File: src/rtl/stream_mux_pkg.sv
// stream_mux_pkg: mode enum, channel-index width helper and one-hot check shared by stream_mux and rr_arbiter
package stream_mux_pkg;
   typedef enum logic {MUX_SEL_EXT, MUX_SEL_RR} mux_mode_e;
   function automatic int ch_w(input int n);
      return (n > 1) ? $clog2(n) : 1;
   endfunction
   function automatic logic is_onehot(input logic [15:0] v);
      return (v != '0) && ((v & (v - 16'd1)) == '0);
   endfunction
endpackage

File: src/rtl/rr_arbiter.sv
// rr_arbiter: round-robin grant over req starting at an internal pointer (clk, reset_n, req, advance -> grant, grant_idx); pointer moves past the winner on advance
module rr_arbiter
   import stream_mux_pkg::*;
#(
   parameter int NUM_CH = 4,
   localparam int CH_W = ch_w(NUM_CH)
)(
   input  logic              clk,
   input  logic              reset_n,
   input  logic [NUM_CH-1:0] req,
   input  logic              advance,
   output logic [NUM_CH-1:0] grant,
   output logic [CH_W-1:0]   grant_idx
);
   logic [CH_W-1:0] ptr;
   logic found;
   int c;
   always_comb begin
      grant = '0;
      grant_idx = '0;
      found = 1'b0;
      c = 0;
      for (int i = 0; i < NUM_CH; i++) begin
         c = (int'(ptr) + i) % NUM_CH;
         if (!found && req[c]) begin
            found = 1'b1;
            grant[c] = 1'b1;
            grant_idx = CH_W'(c);
         end
      end
   end
   always_ff @(posedge clk)
      if (!reset_n) ptr <= '0;
      else if (advance) ptr <= (grant_idx == CH_W'(NUM_CH - 1)) ? '0 : grant_idx + 1'b1;
endmodule

File: src/rtl/stream_mux.sv
// stream_mux: NUM_CH:1 valid/ready mux with one output register (clk, reset_n, in_valid_i/in_data_i/in_ready_o, sel_i, out_valid_o/out_data_o/out_ch_o/out_ready_i, sel_err_o)
module stream_mux
   import stream_mux_pkg::*;
#(
   parameter int        NUM_CH = 4,
   parameter int        DATA_W = 1,
   parameter mux_mode_e MODE   = MUX_SEL_EXT,
   localparam int       CH_W   = ch_w(NUM_CH)
)(
   input  logic                     clk,
   input  logic                     reset_n,
   input  logic [NUM_CH-1:0]        in_valid_i,
   input  logic [NUM_CH*DATA_W-1:0] in_data_i,
   output logic [NUM_CH-1:0]        in_ready_o,
   input  logic [NUM_CH-1:0]        sel_i,
   output logic                     out_valid_o,
   output logic [DATA_W-1:0]        out_data_o,
   output logic [CH_W-1:0]          out_ch_o,
   input  logic                     out_ready_i,
   output logic                     sel_err_o
);
   logic load_en, hs;
   logic [NUM_CH-1:0] grant;
   logic [CH_W-1:0] grant_idx;
   assign load_en = !out_valid_o || out_ready_i;
   assign in_ready_o = reset_n ? (grant & {NUM_CH{load_en}}) : '0;
   assign hs = |(in_valid_i & in_ready_o);
   generate
      if (MODE == MUX_SEL_RR) begin : g_rr
         rr_arbiter #(.NUM_CH(NUM_CH)) u_arb (
            .clk       (clk),
            .reset_n   (reset_n),
            .req       (in_valid_i),
            .advance   (hs),
            .grant     (grant),
            .grant_idx (grant_idx)
         );
      end else begin : g_ext
         // multi-hot select grants nothing, so the index from a multi-hot sel_i is never used
         always_comb begin
            grant = is_onehot(16'(sel_i)) ? sel_i : '0;
            grant_idx = '0;
            for (int i = 0; i < NUM_CH; i++)
               if (sel_i[i]) grant_idx = CH_W'(i);
         end
      end
   endgenerate
   always_ff @(posedge clk)
      if (!reset_n) begin
         out_valid_o <= 1'b0;
         out_data_o  <= '0;
         out_ch_o    <= '0;
         sel_err_o   <= 1'b0;
      end else begin
         sel_err_o <= (MODE == MUX_SEL_EXT) && (sel_i != '0) && !is_onehot(16'(sel_i));
         if (load_en) out_valid_o <= hs;
         if (hs) begin
            out_data_o <= in_data_i[grant_idx*DATA_W +: DATA_W];
            out_ch_o   <= grant_idx;
         end
      end
endmodule

File: config.mk
export PLATFORM = asap7
export DESIGN_NAME = stream_mux
export DESIGN_NICKNAME = d
export VERILOG_FILES = /design/src/rtl/stream_mux_pkg.sv /design/src/rtl/rr_arbiter.sv /design/src/rtl/stream_mux.sv
export SDC_FILE = /design/constraint.sdc
export NUM_CORES = 1
export LEC_CHECK = 0
export BUFFER_PORTS_ARGS = -buffer_cell BUFx2_ASAP7_75t_R
export CELL_PAD_IN_SITES_DETAIL_PLACEMENT = 0
export CELL_PAD_IN_SITES_GLOBAL_PLACEMENT = 1
export CORE_MARGIN = 1
export CORE_UTILIZATION = 34
export CORNER = TC
export CTS_CLUSTER_DIAMETER = 25
export DETAILED_ROUTE_END_ITERATION = 10
export GPL_TIMING_DRIVEN = 0
export PLACE_DENSITY = 0.87
export SYNTH_ARGS = -nofsm -noshare
export SYNTH_HDL_FRONTEND = slang
export SYNTH_SLANG_ARGS = --single-unit
File: constraint.sdc
# times in ps, capacitances in fF
create_clock -name clk -period 290 [get_ports clk]
set_input_delay 29 -clock clk [delete_from_list [all_inputs] [get_ports clk]]
set_output_delay 29 -clock clk [all_outputs]
set_load 10 [all_outputs]
# Word-level counts from Yosys, hierarchy flattened
# Cells that the tools add are included.
# word_totals
reg_bits	5
input_bits	15
output_inout_bits	9
elab_cells	22
# classes
add_sub_neg	1
shift	1
muxes	5
bitwise_logic	3
reduce_logical	8
# ops
cell	count
AND 4 x 16 -> 16 bit	1
zero test 16 bit	1
AND 4 bit	2
2-to-1 mux 4 bit	2
subtractor 4 x 1 -> 5 bit, second input constant	1
2-to-1 mux 2 bit	2
nonzero test 4 bit	1
OR reduction 4 bit	1
indexed part select 4 x 3 -> 1 bit	1
logical AND 1 bit	2
zero test 1 bit	2
logical OR 1 bit	1
2-to-1 mux 1 bit	1

# Longest topological paths before layout
# Gate-level depths: netlist of the first run.
# depth
depth_word	9
depth_mapped	6

# Worst setup path after synthesis of the first run
# Ideal clock, no wire load.
# synth_path
path_type	input to output
from	input sel_i[3]
to	output in_ready_o[0]
t_arrival_ps	198.7
required_ps	261.0
setup_slack_ps	62.3
cell_stages	5
path_cell_list	BUFx6f > XOR2x1 > AND3x1 > OA31x2 > AND3x1
# synth_between
elab_chain_len	7
word_cells_on_any_way	8
# synth_rtl
element	line_no	text
from (decl)	stream_mux.sv:15	input logic [NUM_CH-1:0] sel_i,
subtractor 4 x 1 -> 5 bit	stream_mux_pkg.sv:8	return (v != '0) && ((v & (v - 16'd1)) == '0);
AND 4 x 16 -> 16 bit	stream_mux_pkg.sv:8	
zero test 16 bit	stream_mux_pkg.sv:8	
logical AND 1 bit (*)	stream_mux_pkg.sv:8	
2-to-1 mux 4 bit (*)	stream_mux.sv:41	grant = is_onehot(16'(sel_i)) ? sel_i : '0;
AND 4 bit (*)	stream_mux.sv:26	assign in_ready_o = reset_n ? (grant & {NUM_CH{load_en}}) : '0;
2-to-1 mux 4 bit (*)	stream_mux.sv:26	
to (decl)	stream_mux.sv:14	output logic [NUM_CH-1:0] in_ready_o,
# Every way passes the cells marked *; elsewhere a longest branch is shown, timed or not.

# Worst setup path after layout of the first run
# layout_path
from	register out_valid_o
to	output in_ready_o[2]
# layout_between
elab_chain_len	4
# layout_rtl
element	line_no	text
from (decl)	stream_mux.sv:16	output logic out_valid_o,
from (signal assigned)	stream_mux.sv:56	if (load_en) out_valid_o <= hs;
zero test 1 bit	stream_mux.sv:25	assign load_en = !out_valid_o || out_ready_i;
logical OR 1 bit	stream_mux.sv:25	
AND 4 bit	stream_mux.sv:26	
2-to-1 mux 4 bit	stream_mux.sv:26	
# No other way between the ends.

==> results of run 1 <==
[area by class of cell]
cell class / count / area (um^2)
Clock buffer: 4 / 0.2916
Multi-Input combinational cell: 34 / 3.601
Timing Repair Buffer: 22 / 1.604
Fill cell: 114 / 6.882
Buffer: 2 / 0.2187
Inverter: 10 / 0.4374
Sequential cell: 5 / 1.458
Tap cell: 28 / 0.8165
[worst max path at each step]
stage                           start             to  cells after the start
final                     out_valid_o  in_ready_o[2]                      4
after CTS                 out_valid_o  in_ready_o[2]                      4
after floorplan              sel_i[3]  in_ready_o[0]                      5
after global routing      out_valid_o  in_ready_o[2]                      4
after detailed placement     sel_i[0]  in_ready_o[2]                      6
after global placement       sel_i[0]  in_ready_o[2]                      6
[cell families after synthesis]
kind of cell	Yosys count	share of synthesized area, %
simple gates	20	32.65
compound gates	12	24.74
buf+inv	12	11.48
flops	5	25.51
xor+xnor	1	3.061
fa+ha+maj	1	2.551
[through the flow]
step                util (%)  cells  area, um^2
finish                 55.05    105       8.427
global placement       53.14    101       8.136
CTS                    55.05    105       8.427
global route           55.05    105       8.427
detailed placement     53.14    101       8.136
floorplan                  -     51       5.715
[cell usage in the layout, fill, tap and decap left out, drive strengths merged]
| master | count |
|---|---|
| NAND3 | 1 |
| OA211 | 2 |
| AND4 | 2 |
| AO21 | 5 |
| XOR2 | 1 |
| AO22 | 2 |
| BUF | 28 |
| OR3 | 1 |
| MAJ | 1 |
| INV | 10 |
| AOI21 | 1 |
| DFFHQN | 5 |
| OR2 | 2 |
| NOR2 | 1 |
| AND3 | 8 |
| NAND2 | 3 |
| AND2 | 2 |
| OAI21 | 1 |
| OA31 | 1 |
[power by group through the flow]
stage	registers [mW]	clock network [mW]	logic, mW
floorplan	0.0233	0	0.0192
global placement	0.0233	0	0.0262
detailed placement	0.0233	0	0.0264
CTS	0.0228	0.0223	0.0264
global route	0.0228	0.0234	0.0272
finish	0.0228	0.0220	0.0261
[state kept, by name (all words and copies together), names as in the netlist]
signal and flops:
out_valid_o 1, sel_err_o 1, out_data_o 1, out_ch_o 2
[worst max-delay path: stages (launching register included)]
cell      delay (ps)
DFFHQNx1          52
OR2x2             26
OA31x2            43
AND3x1            28
BUFx2             37
[layer usage]
| layer | routed length, um | share of wire [%] | up-vias |
|---|---|---|---|
| M7 | 0 | 0 | - |
| M2 | 40 | 35 | 241 |
| M4 | 22 | 19 | 8 |
| M5 | 6 | 5.2 | 0 |
| M1 | - | - | 223 |
| M3 | 45 | 39 | 26 |
| M6 | 0 | 0 | 0 |
==> metrics.cfg, run 1 <==
[setup_path]
cp.required_ps = 261
end_kind = output port
reg2reg_slack_ps = 103
startpoint_type = register
cp_max_fo = 9
path_class = reg2out
reg2reg_depth = 4
critPathArrivalTime_ps = 224
r2r-end = out_data_o
r2r-start = out_valid_o

[sta]
tightest_slew_ps = 51.10
fmax_mhz = 3949
hold_viol = 0
timing.final.ws_setup_ps = 36.80
period_share_pct = 87.31
rsz0062_at_grt = false
slew_headroom_pct = 84.03
min_period_ps = 253.2
worst_hold_slack_ps = 22.17
tns_ps = 0
final_max_slew_viol_count = 0
fin_worst_skew_ps = 1.271
setup_violations = 0

[synth]
yosys-top-cells-area = DFFHQNx1 26%, AND3x1 11%, INVx1 7.7%
yosysMostFrequentCell = INVx1
synth_cells = 51
ys_seq_area_share_pct = 25.51
yosys_warnings = 1
ys.flop_type = DFFHQNx1
syn_nets = 66
synthesis.area_um2 = 5.715
avgSynthCellArea_um2 = 0.1121
synth_top_cell_area_share_pct = 25.51
synth.distinct_cells = 22
synth_largest_area_cell = DFFHQNx1
async_flop_share_pct = 0
ys_ff_latch = 5
synth_common_cells = 10 x INVx1, 7 x AND3x1, 5 x DFFHQNx1, 3 x AO21x1, 3 x NAND2x1

[die]
die_area_um2 = 37.20
fp.dieW_um = 6.099
pin_count = 24
num_rows = 14
initial_core_util_pct = 37.33
chipHeight_um = 6.099
core_area_um2 = 15.31

[clock_network]
postCtsSetupBuffers = 0
cts_tree = done
clk_pin_slew_worst_paths_ps = 12
cts.sinks = 5
cts_buffers = 3
htree_levels = 1
ctsLongestPathBuffers = 2
cts_resized = 0
clk_latency_ps = 36
cts_hold_buf = 0
cts_root_buf = BUFx2

[routing]
ant_nets = 0
dr.pass1.iters = 1
via_per_inst = 4.743
drc_errors = 0
avgRoutedWirePerCell_um = 1.095
wl_um = 115
drt_iter0_markers = 0
vias = 498

[pwr]
total_power_mw = 0.07096
p_comb_share_pct = 36.8
switching_share_pct = 33.95
p_per_area_nw_per_um2 = 8421
power.share.clock_pct = 31.0
peakVddDrop_v = 0.002003
p_leak_nw = 7.015
p_int_mw = 0.04687
p_sw_mw = 0.02409
pwr-share-seq_pct = 32.1

[placement]
dp_hpwl_um = 100.9
portBuffers = 22
place.gp.congestion = 0.4718
dp_slack_ps = 46.81

[finish]
layout.nets = 93
final_layout_size_suffix_gt1_share_pct = 50.65
area_delta_synth_final_pct = 47.46
antenna_cells = 0

[global_route]
grt_busiest_layer = M2
grt_max_degree = 11
grtUsagem4_pct = 4.486
use_m2_pct = 7.450
gr-usage-m3_pct = 7.162
gr-total-overflow = 0
grt_pass1_wl_um = 197
track_usage_pct = 4.408
grt_pass1_vias = 486

[hold_path]
hold_class = in2reg
hold_path_end = out_valid_o
holdPathStages = 3
hold_start = out_ready_i

[flow_run]
maxCapViolCount = 0

[run_status]
outcome = complete, no violations

Note: power is estimated with default switching activity, not from simulation.
==> inputs of run 2 (changes only) <==
--- a/config.mk
+++ b/config.mk
@@ -14,7 +14,7 @@
 export CTS_CLUSTER_DIAMETER = 25
 export DETAILED_ROUTE_END_ITERATION = 10
 export GPL_TIMING_DRIVEN = 0
-export PLACE_DENSITY = 0.87
+export PLACE_DENSITY_LB_ADDON = 0.1
 export SYNTH_ARGS = -nofsm -noshare
 export SYNTH_HDL_FRONTEND = slang
 export SYNTH_SLANG_ARGS = --single-unit
==> metrics.cfg, run 2 (synthesis gave the netlist of run 1 again) <==
[global_route]
track_usage_pct = 4.059  ; -0.35 points
grt_pass1_vias = 515  ; +6.0%
gr-total-overflow = 0  ; unchanged
grt_max_degree = 11  ; unchanged
grt_pass1_wl_um = 184  ; -6.6%

[clock_network]
cts_hold_buf = 0  ; unchanged
htree_levels = 1  ; unchanged
cts_buffers = 3  ; unchanged
clk_latency_ps = 35  ; about the same
ctsLongestPathBuffers = 2  ; unchanged
clk_pin_slew_worst_paths_ps = 12  ; about the same
cts_root_buf = BUFx2
cts.sinks = 5  ; unchanged
cts_resized = 0  ; unchanged
cts_tree = done
postCtsSetupBuffers = 0  ; unchanged

[sta]
tns_ps = 0  ; unchanged
final_max_slew_viol_count = 0  ; unchanged
worst_hold_slack_ps = 22.50  ; +0.3291 ps
min_period_ps = 253.4  ; +0.1608 ps
setup_violations = 0  ; unchanged
tightest_slew_ps = 50.84  ; -0.2539 ps
period_share_pct = 87.37  ; about the same
rsz0062_at_grt = false
fin_worst_skew_ps = 1.203  ; -0.06812 ps
slew_headroom_pct = 84.11  ; about the same
hold_viol = 0  ; unchanged
fmax_mhz = 3947  ; about the same

[routing]
via_per_inst = 4.876  ; +2.8%
dr.pass1.iters = 2  ; +1
vias = 512  ; +2.8%
avgRoutedWirePerCell_um = 1.067  ; -2.6%
drt-m2-wl_um = 35  ; -13%
drt_iter0_markers = 4  ; +4
route.m3.wl_um = 51  ; +13%
ant_nets = 0  ; unchanged
drc_errors = 0  ; unchanged
wl_um = 112  ; -2.6%
route.m4.wl_um = 15  ; -32%
highest_layer = M5

[finish]
final_common_cell = BUFx2
top_register = out_ch_o
final_area_um2 = 8.427  ; unchanged
largest_reg_flops = 2  ; unchanged
antenna_cells = 0  ; unchanged
final_layout_size_suffix_gt1_share_pct = 50.65  ; unchanged
fillers = 116  ; +1.8%
layout.nets = 93  ; unchanged
area_delta_synth_final_pct = 47.46  ; unchanged
final_cell_mix = 27 x BUFx2, 10 x INVx1, 7 x AND3x1

[setup_path]
critPathArrivalTime_ps = 224  ; about the same
end_kind = output port
reg2reg_slack_ps = 104  ; about the same
cp.required_ps = 261  ; about the same
cpMaxStageDelayCell = DFFHQNx1
cp_max_fo = 9  ; unchanged
crit_chain = OR2x2, OA31x2, AND3x1, BUFx2
startpoint_type = register
slowest_delay_ps = 52  ; about the same
path_class = reg2out

[placement]
place_area_um2 = 8.136  ; unchanged
place.gp.congestion = 0.4769  ; +1.1%
dp_hpwl_um = 100.4  ; -0.50%
portBuffers = 22  ; unchanged

[die]
fp.dieW_um = 6.099  ; unchanged
pin_count = 24  ; unchanged
core_area_um2 = 15.31  ; unchanged
die_area_um2 = 37.20  ; unchanged
num_rows = 14  ; unchanged
chipHeight_um = 6.099  ; unchanged
initial_core_util_pct = 37.33  ; unchanged

[pwr]
p_leak_nw = 7.015  ; unchanged
total_power_mw = 0.07064  ; -0.46%
peakVddDrop_v = 0.001786  ; -11%
p_per_area_nw_per_um2 = 8382  ; -0.46%

[hold_path]
hold_class = in2reg

[flow_run]
maxCapViolCount = 0  ; unchanged

[run_status]
outcome = complete, no violations

-- run 2: path summary, 6_finish.rpt --
path                             startpoint            end  depth (start not counted)
worst max-delay path            out_valid_o  in_ready_o[1]                          4
worst min-delay path            out_ready_i    out_valid_o                          3
worst max register to register  out_valid_o    out_ch_o[0]                          4
worst min register to register  out_valid_o    out_valid_o                          2
-- run 2: layer usage --
metal / global-route usage, % / up-vias
M5: 3.398 / 0
M6: 0 / 0
M3: 8.069 / 28
M1: - / 223
M2: 5.672 / 244
M7: 0 / -
M4: 3.070 / 17
-- run 2: final cells by class --
type	count	area (um^2)	share of cell area, %
Multi-Input combinational cell	34	3.601	42.73
Tap cell	28	0.8165	9.689
Sequential cell	5	1.458	17.30
Timing Repair Buffer	22	1.604	19.03
Clock buffer	4	0.2916	3.460
Inverter	10	0.4374	5.190
Buffer	2	0.2187	2.595
-- run 2: critical path, delay by kind of cell (launching register included) --
family / cells / cell delay [ps]
DFF: 1 / 52
buffers and inverters: 1 / 38
and+or+nand+nor: 2 / 54
AOI/OAI and AO/OA: 1 / 43
-- run 2: through the flow --
step | std cells | setup WS, ps | util, %
floorplan | 51 | 62.29 | -
global placement | 101 | 46.70 | 53.14
detailed placement | 101 | 46.34 | 53.14
CTS | 105 | 35.83 | 55.05
global route | 105 | 29.94 | 55.05
finish | 105 | 36.64 | 55.05
-- run 2: report_power, final --
part / internal [mW] / switching, mW / total, mW
clock: 0.0138 / 0.00794 / 0.0217
combinational: 0.0106 / 0.0155 / 0.0261
sequential: 0.0224 / 0.000376 / 0.0228
total: 0.0469 / 0.0238 / 0.0706
==> inputs of run 3 (changes only) <==
--- a/config.mk
+++ b/config.mk
@@ -5,16 +5,18 @@
 export SDC_FILE = /design/constraint.sdc
 export NUM_CORES = 1
 export LEC_CHECK = 0
+export ABC_AREA = 1
 export BUFFER_PORTS_ARGS = -buffer_cell BUFx2_ASAP7_75t_R
 export CELL_PAD_IN_SITES_DETAIL_PLACEMENT = 0
 export CELL_PAD_IN_SITES_GLOBAL_PLACEMENT = 1
 export CORE_MARGIN = 1
-export CORE_UTILIZATION = 34
+export CORE_UTILIZATION = 38
 export CORNER = TC
 export CTS_CLUSTER_DIAMETER = 25
 export DETAILED_ROUTE_END_ITERATION = 10
 export GPL_TIMING_DRIVEN = 0
 export PLACE_DENSITY_LB_ADDON = 0.1
+export SETUP_SLACK_MARGIN = 15.0
 export SYNTH_ARGS = -nofsm -noshare
 export SYNTH_HDL_FRONTEND = slang
 export SYNTH_SLANG_ARGS = --single-unit
==> metrics.cfg, run 3 <==
[setup_path]
slowest_delay_ps = 55  ; +2 ps
cpMaxStageDelayCell = DFFHQNx1
end_kind = output port
critPathArrivalTime_ps = 236  ; +12 ps
reg2reg_depth = 7  ; +3
crit_buf_inv = 2  ; +1
path_depth = 5  ; +1
critPathCapture = in_ready_o[3]
path_class = reg2out
cp.required_ps = 261  ; about the same
crit_start = out_valid_o
cp_max_fo = 5  ; -4
reg2reg_slack_ps = 61  ; -43 ps
r2r-end = out_data_o
r2r-start = out_valid_o
critPathTopFamily = simple AND/OR/NAND/NOR gates
crit_chain = NOR2x1, NOR3x1, NAND3x1, INVx1, BUFx2
startpoint_type = register

[synth]
synth_common_cells = 17 x INVx1, 9 x NOR2x1, 7 x NAND3x1, 5 x DFFHQNx1, 5 x NOR2x2
synth_comb_area_leader = simple AND/OR/NAND/NOR gates
synth_largest_area_cell = DFFHQNx1
async_flop_share_pct = 0  ; unchanged
synth_cells = 66  ; +29%
synth_top_cell_area_share_pct = 19.12  ; -6.4 points
synthesis.area_um2 = 7.625  ; +33%
ys_ff_latch = 5  ; unchanged
synth.distinct_cells = 18  ; -18%
yosys-top-cells-area = DFFHQNx1 19%, NAND3x1 15%, NOR2x1 10%
avgSynthCellArea_um2 = 0.1155  ; +3.1%
synth_compound_area_share_pct = 20.84  ; -3.9 points
synthAdderAreaFrac_pct = 0  ; -2.6 points
yosys_warnings = 1  ; unchanged
synth-simple-area-share_pct = 46.08  ; +13 points
synthXorXnorAreaFrac_pct = 4.207  ; +1.1 points
ys.flop_type = DFFHQNx1
yosysMostFrequentCell = INVx1
ys_seq_area_share_pct = 19.12  ; -6.4 points
syn_nets = 81  ; +23%

[routing]
via_per_inst = 4.872  ; about the same
dr.pass1.iters = 2  ; unchanged
drt_iter0_markers = 17  ; +13
route.m3.wl_um = 68  ; +33%
wl_um = 140  ; +25%
drc_errors = 0  ; unchanged
drt-m2-wl_um = 45  ; +29%
ant_nets = 0  ; unchanged
vias = 609  ; +19%
route.m4.wl_um = 14  ; -6.7%
avgRoutedWirePerCell_um = 1.120  ; +5.0%

[clock_network]
cts_hold_buf = 0  ; unchanged
cts_root_buf = BUFx2
cts_resized = 0  ; unchanged
clk_pin_slew_worst_paths_ps = 12  ; about the same
clk_latency_ps = 35  ; about the same
postCtsSetupBuffers = 0  ; unchanged
cts_buffers = 3  ; unchanged
cts_tree = done
htree_levels = 1  ; unchanged
cts.sinks = 5  ; unchanged
ctsLongestPathBuffers = 2  ; unchanged

[sta]
tns_ps = 0  ; unchanged
period_share_pct = 91.37  ; +4.0 points
slew_headroom_pct = 79.86  ; -4.2 points
min_period_ps = 265.0  ; +11.61 ps
hold_viol = 0  ; unchanged
rsz0062_at_grt = false
setup_violations = 0  ; unchanged
timing.final.ws_setup_ps = 25.04  ; -11.61 ps
tightest_slew_ps = 64.44  ; +13.59 ps
final_max_slew_viol_count = 0  ; unchanged
fmax_mhz = 3774  ; -4.4%
fin_worst_skew_ps = 1.206  ; +0.003600 ps

[finish]
multiInputGateArea_um2 = 5.424  ; +51%
top_register = out_ch_o
stdcell_count = 125  ; +19%
final_common_cell = BUFx2
area_delta_synth_final_pct = 38.06
post-route-util_pct = 55.03  ; about the same
fillers = 133  ; +15%
layout.nets = 109  ; +17%
final_cell_mix = 27 x BUFx2, 17 x INVx1, 9 x NOR2x1
largest_reg_flops = 2  ; unchanged
antenna_cells = 0  ; unchanged
seq_area_um2 = 1.458  ; unchanged
final_layout_size_suffix_gt1_share_pct = 40.86  ; -9.8 points

[die]
pin_count = 24  ; unchanged
num_rows = 16  ; +2
initial_core_util_pct = 39.86  ; +2.5 points
die_area_um2 = 41.98  ; +13%
chipHeight_um = 6.479  ; +6.2%
fp.dieW_um = 6.479  ; +6.2%
core_area_um2 = 19.13  ; +25%

[global_route]
grt_pass1_vias = 648  ; +26%
grt_max_degree = 7  ; -4
track_usage_pct = 4.552  ; +0.49 points
gr-total-overflow = 0  ; unchanged
grt_pass1_wl_um = 234  ; +27%

[placement]
portBuffers = 23  ; +4.5%
dp_cells = 121  ; +20%
place.gp.congestion = 0.4652  ; -2.5%
dp_slack_ps = 47.02  ; +0.6733 ps
dp_hpwl_um = 123.3  ; +23%

[flow_run]
maxCapViolCount = 0  ; unchanged

[run_status]
outcome = complete, no violations

[hold_path]
hold_class = in2reg

[pwr]
peakVddDrop_v = 0.003916  ; +120%
p_per_area_nw_per_um2 = 7111  ; -15%
total_power_mw = 0.07486  ; +6.0%
p_leak_nw = 8.092  ; +15%

## run 3: cell types whose count changed in the layout (fill, tap and decap cells not counted), moves of 3 or more
| cell | change |
|---|---|
| OA21x2 | +3 |
| INVx1 | +7 |
| NAND3x1 | +6 |
| NOR2x1 | +8 |
| NOR2x2 | +5 |
| AND3x1 | -6 |
## run 3: cell families after synthesis
group,count (synthesis)
flip-flops,5
XOR/XNOR,2
AO/OA/AOI/OAI,13
buffers and inverters,17
AND/OR/NAND/NOR,29
## run 3: cell type report
class | count | share of cell area, %
inverter | 17 | 7.064
sequential | 5 | 13.85
clock buffer | 4 | 2.770
multi-input combinational | 44 | 51.52
timing repair buffer | 23 | 15.93
tap | 32 | 8.864
## run 3: power breakdown
part,total [mW],internal (mW),switching (mW)
clock,0.0219,0.0138,0.00809
sequential,0.0228,0.0223,0.000490
combinational,0.0302,0.0102,0.0200
## run 3: layer usage
layer / global-route usage [%] / vias up / share of wire, %
M1: - / 263 / -
M2: 6.964 / 302 / 32
M3: 9.877 / 29 / 49
M4: 3.100 / 15 / 10
M5: 2.357 / 0 / 8.6
M6: 0 / 0 / 0
M7: 0 / - / 0
## run 3: worst min-delay path by stage
stage,start,endpoint,slack (ps),cells after the start
3_3_place_gp,reset_n,out_valid_o,60,2
5_1_grt,reset_n,out_valid_o,22,2
3_5_place_dp,reset_n,out_valid_o,60,2
2_1_floorplan,reset_n,out_valid_o,32,1
6_report,reset_n,out_valid_o,21,2
4_1_cts,reset_n,out_valid_o,21,2
## run 3: worst reg2reg max path, stage delays in order, from the launching register on
cell,delay [ps]
DFFHQNx1,55
NOR2x1,35
NOR3x1,25
NAND3x1,34
NOR2x2,19
NOR2x2,20
NAND3x1,14
AOI21x1,13
## run 3: stage by stage
| stage | area (um^2) | hold WS, ps |
|---|---|---|
| floorplan | 7.625 | 32.09 |
| detailed placement | 10.24 | 59.68 |
| CTS | 10.53 | 20.88 |
| global placement | 10.24 | 59.67 |
| global route | 10.53 | 21.74 |
| finish | 10.53 | 21.41 |
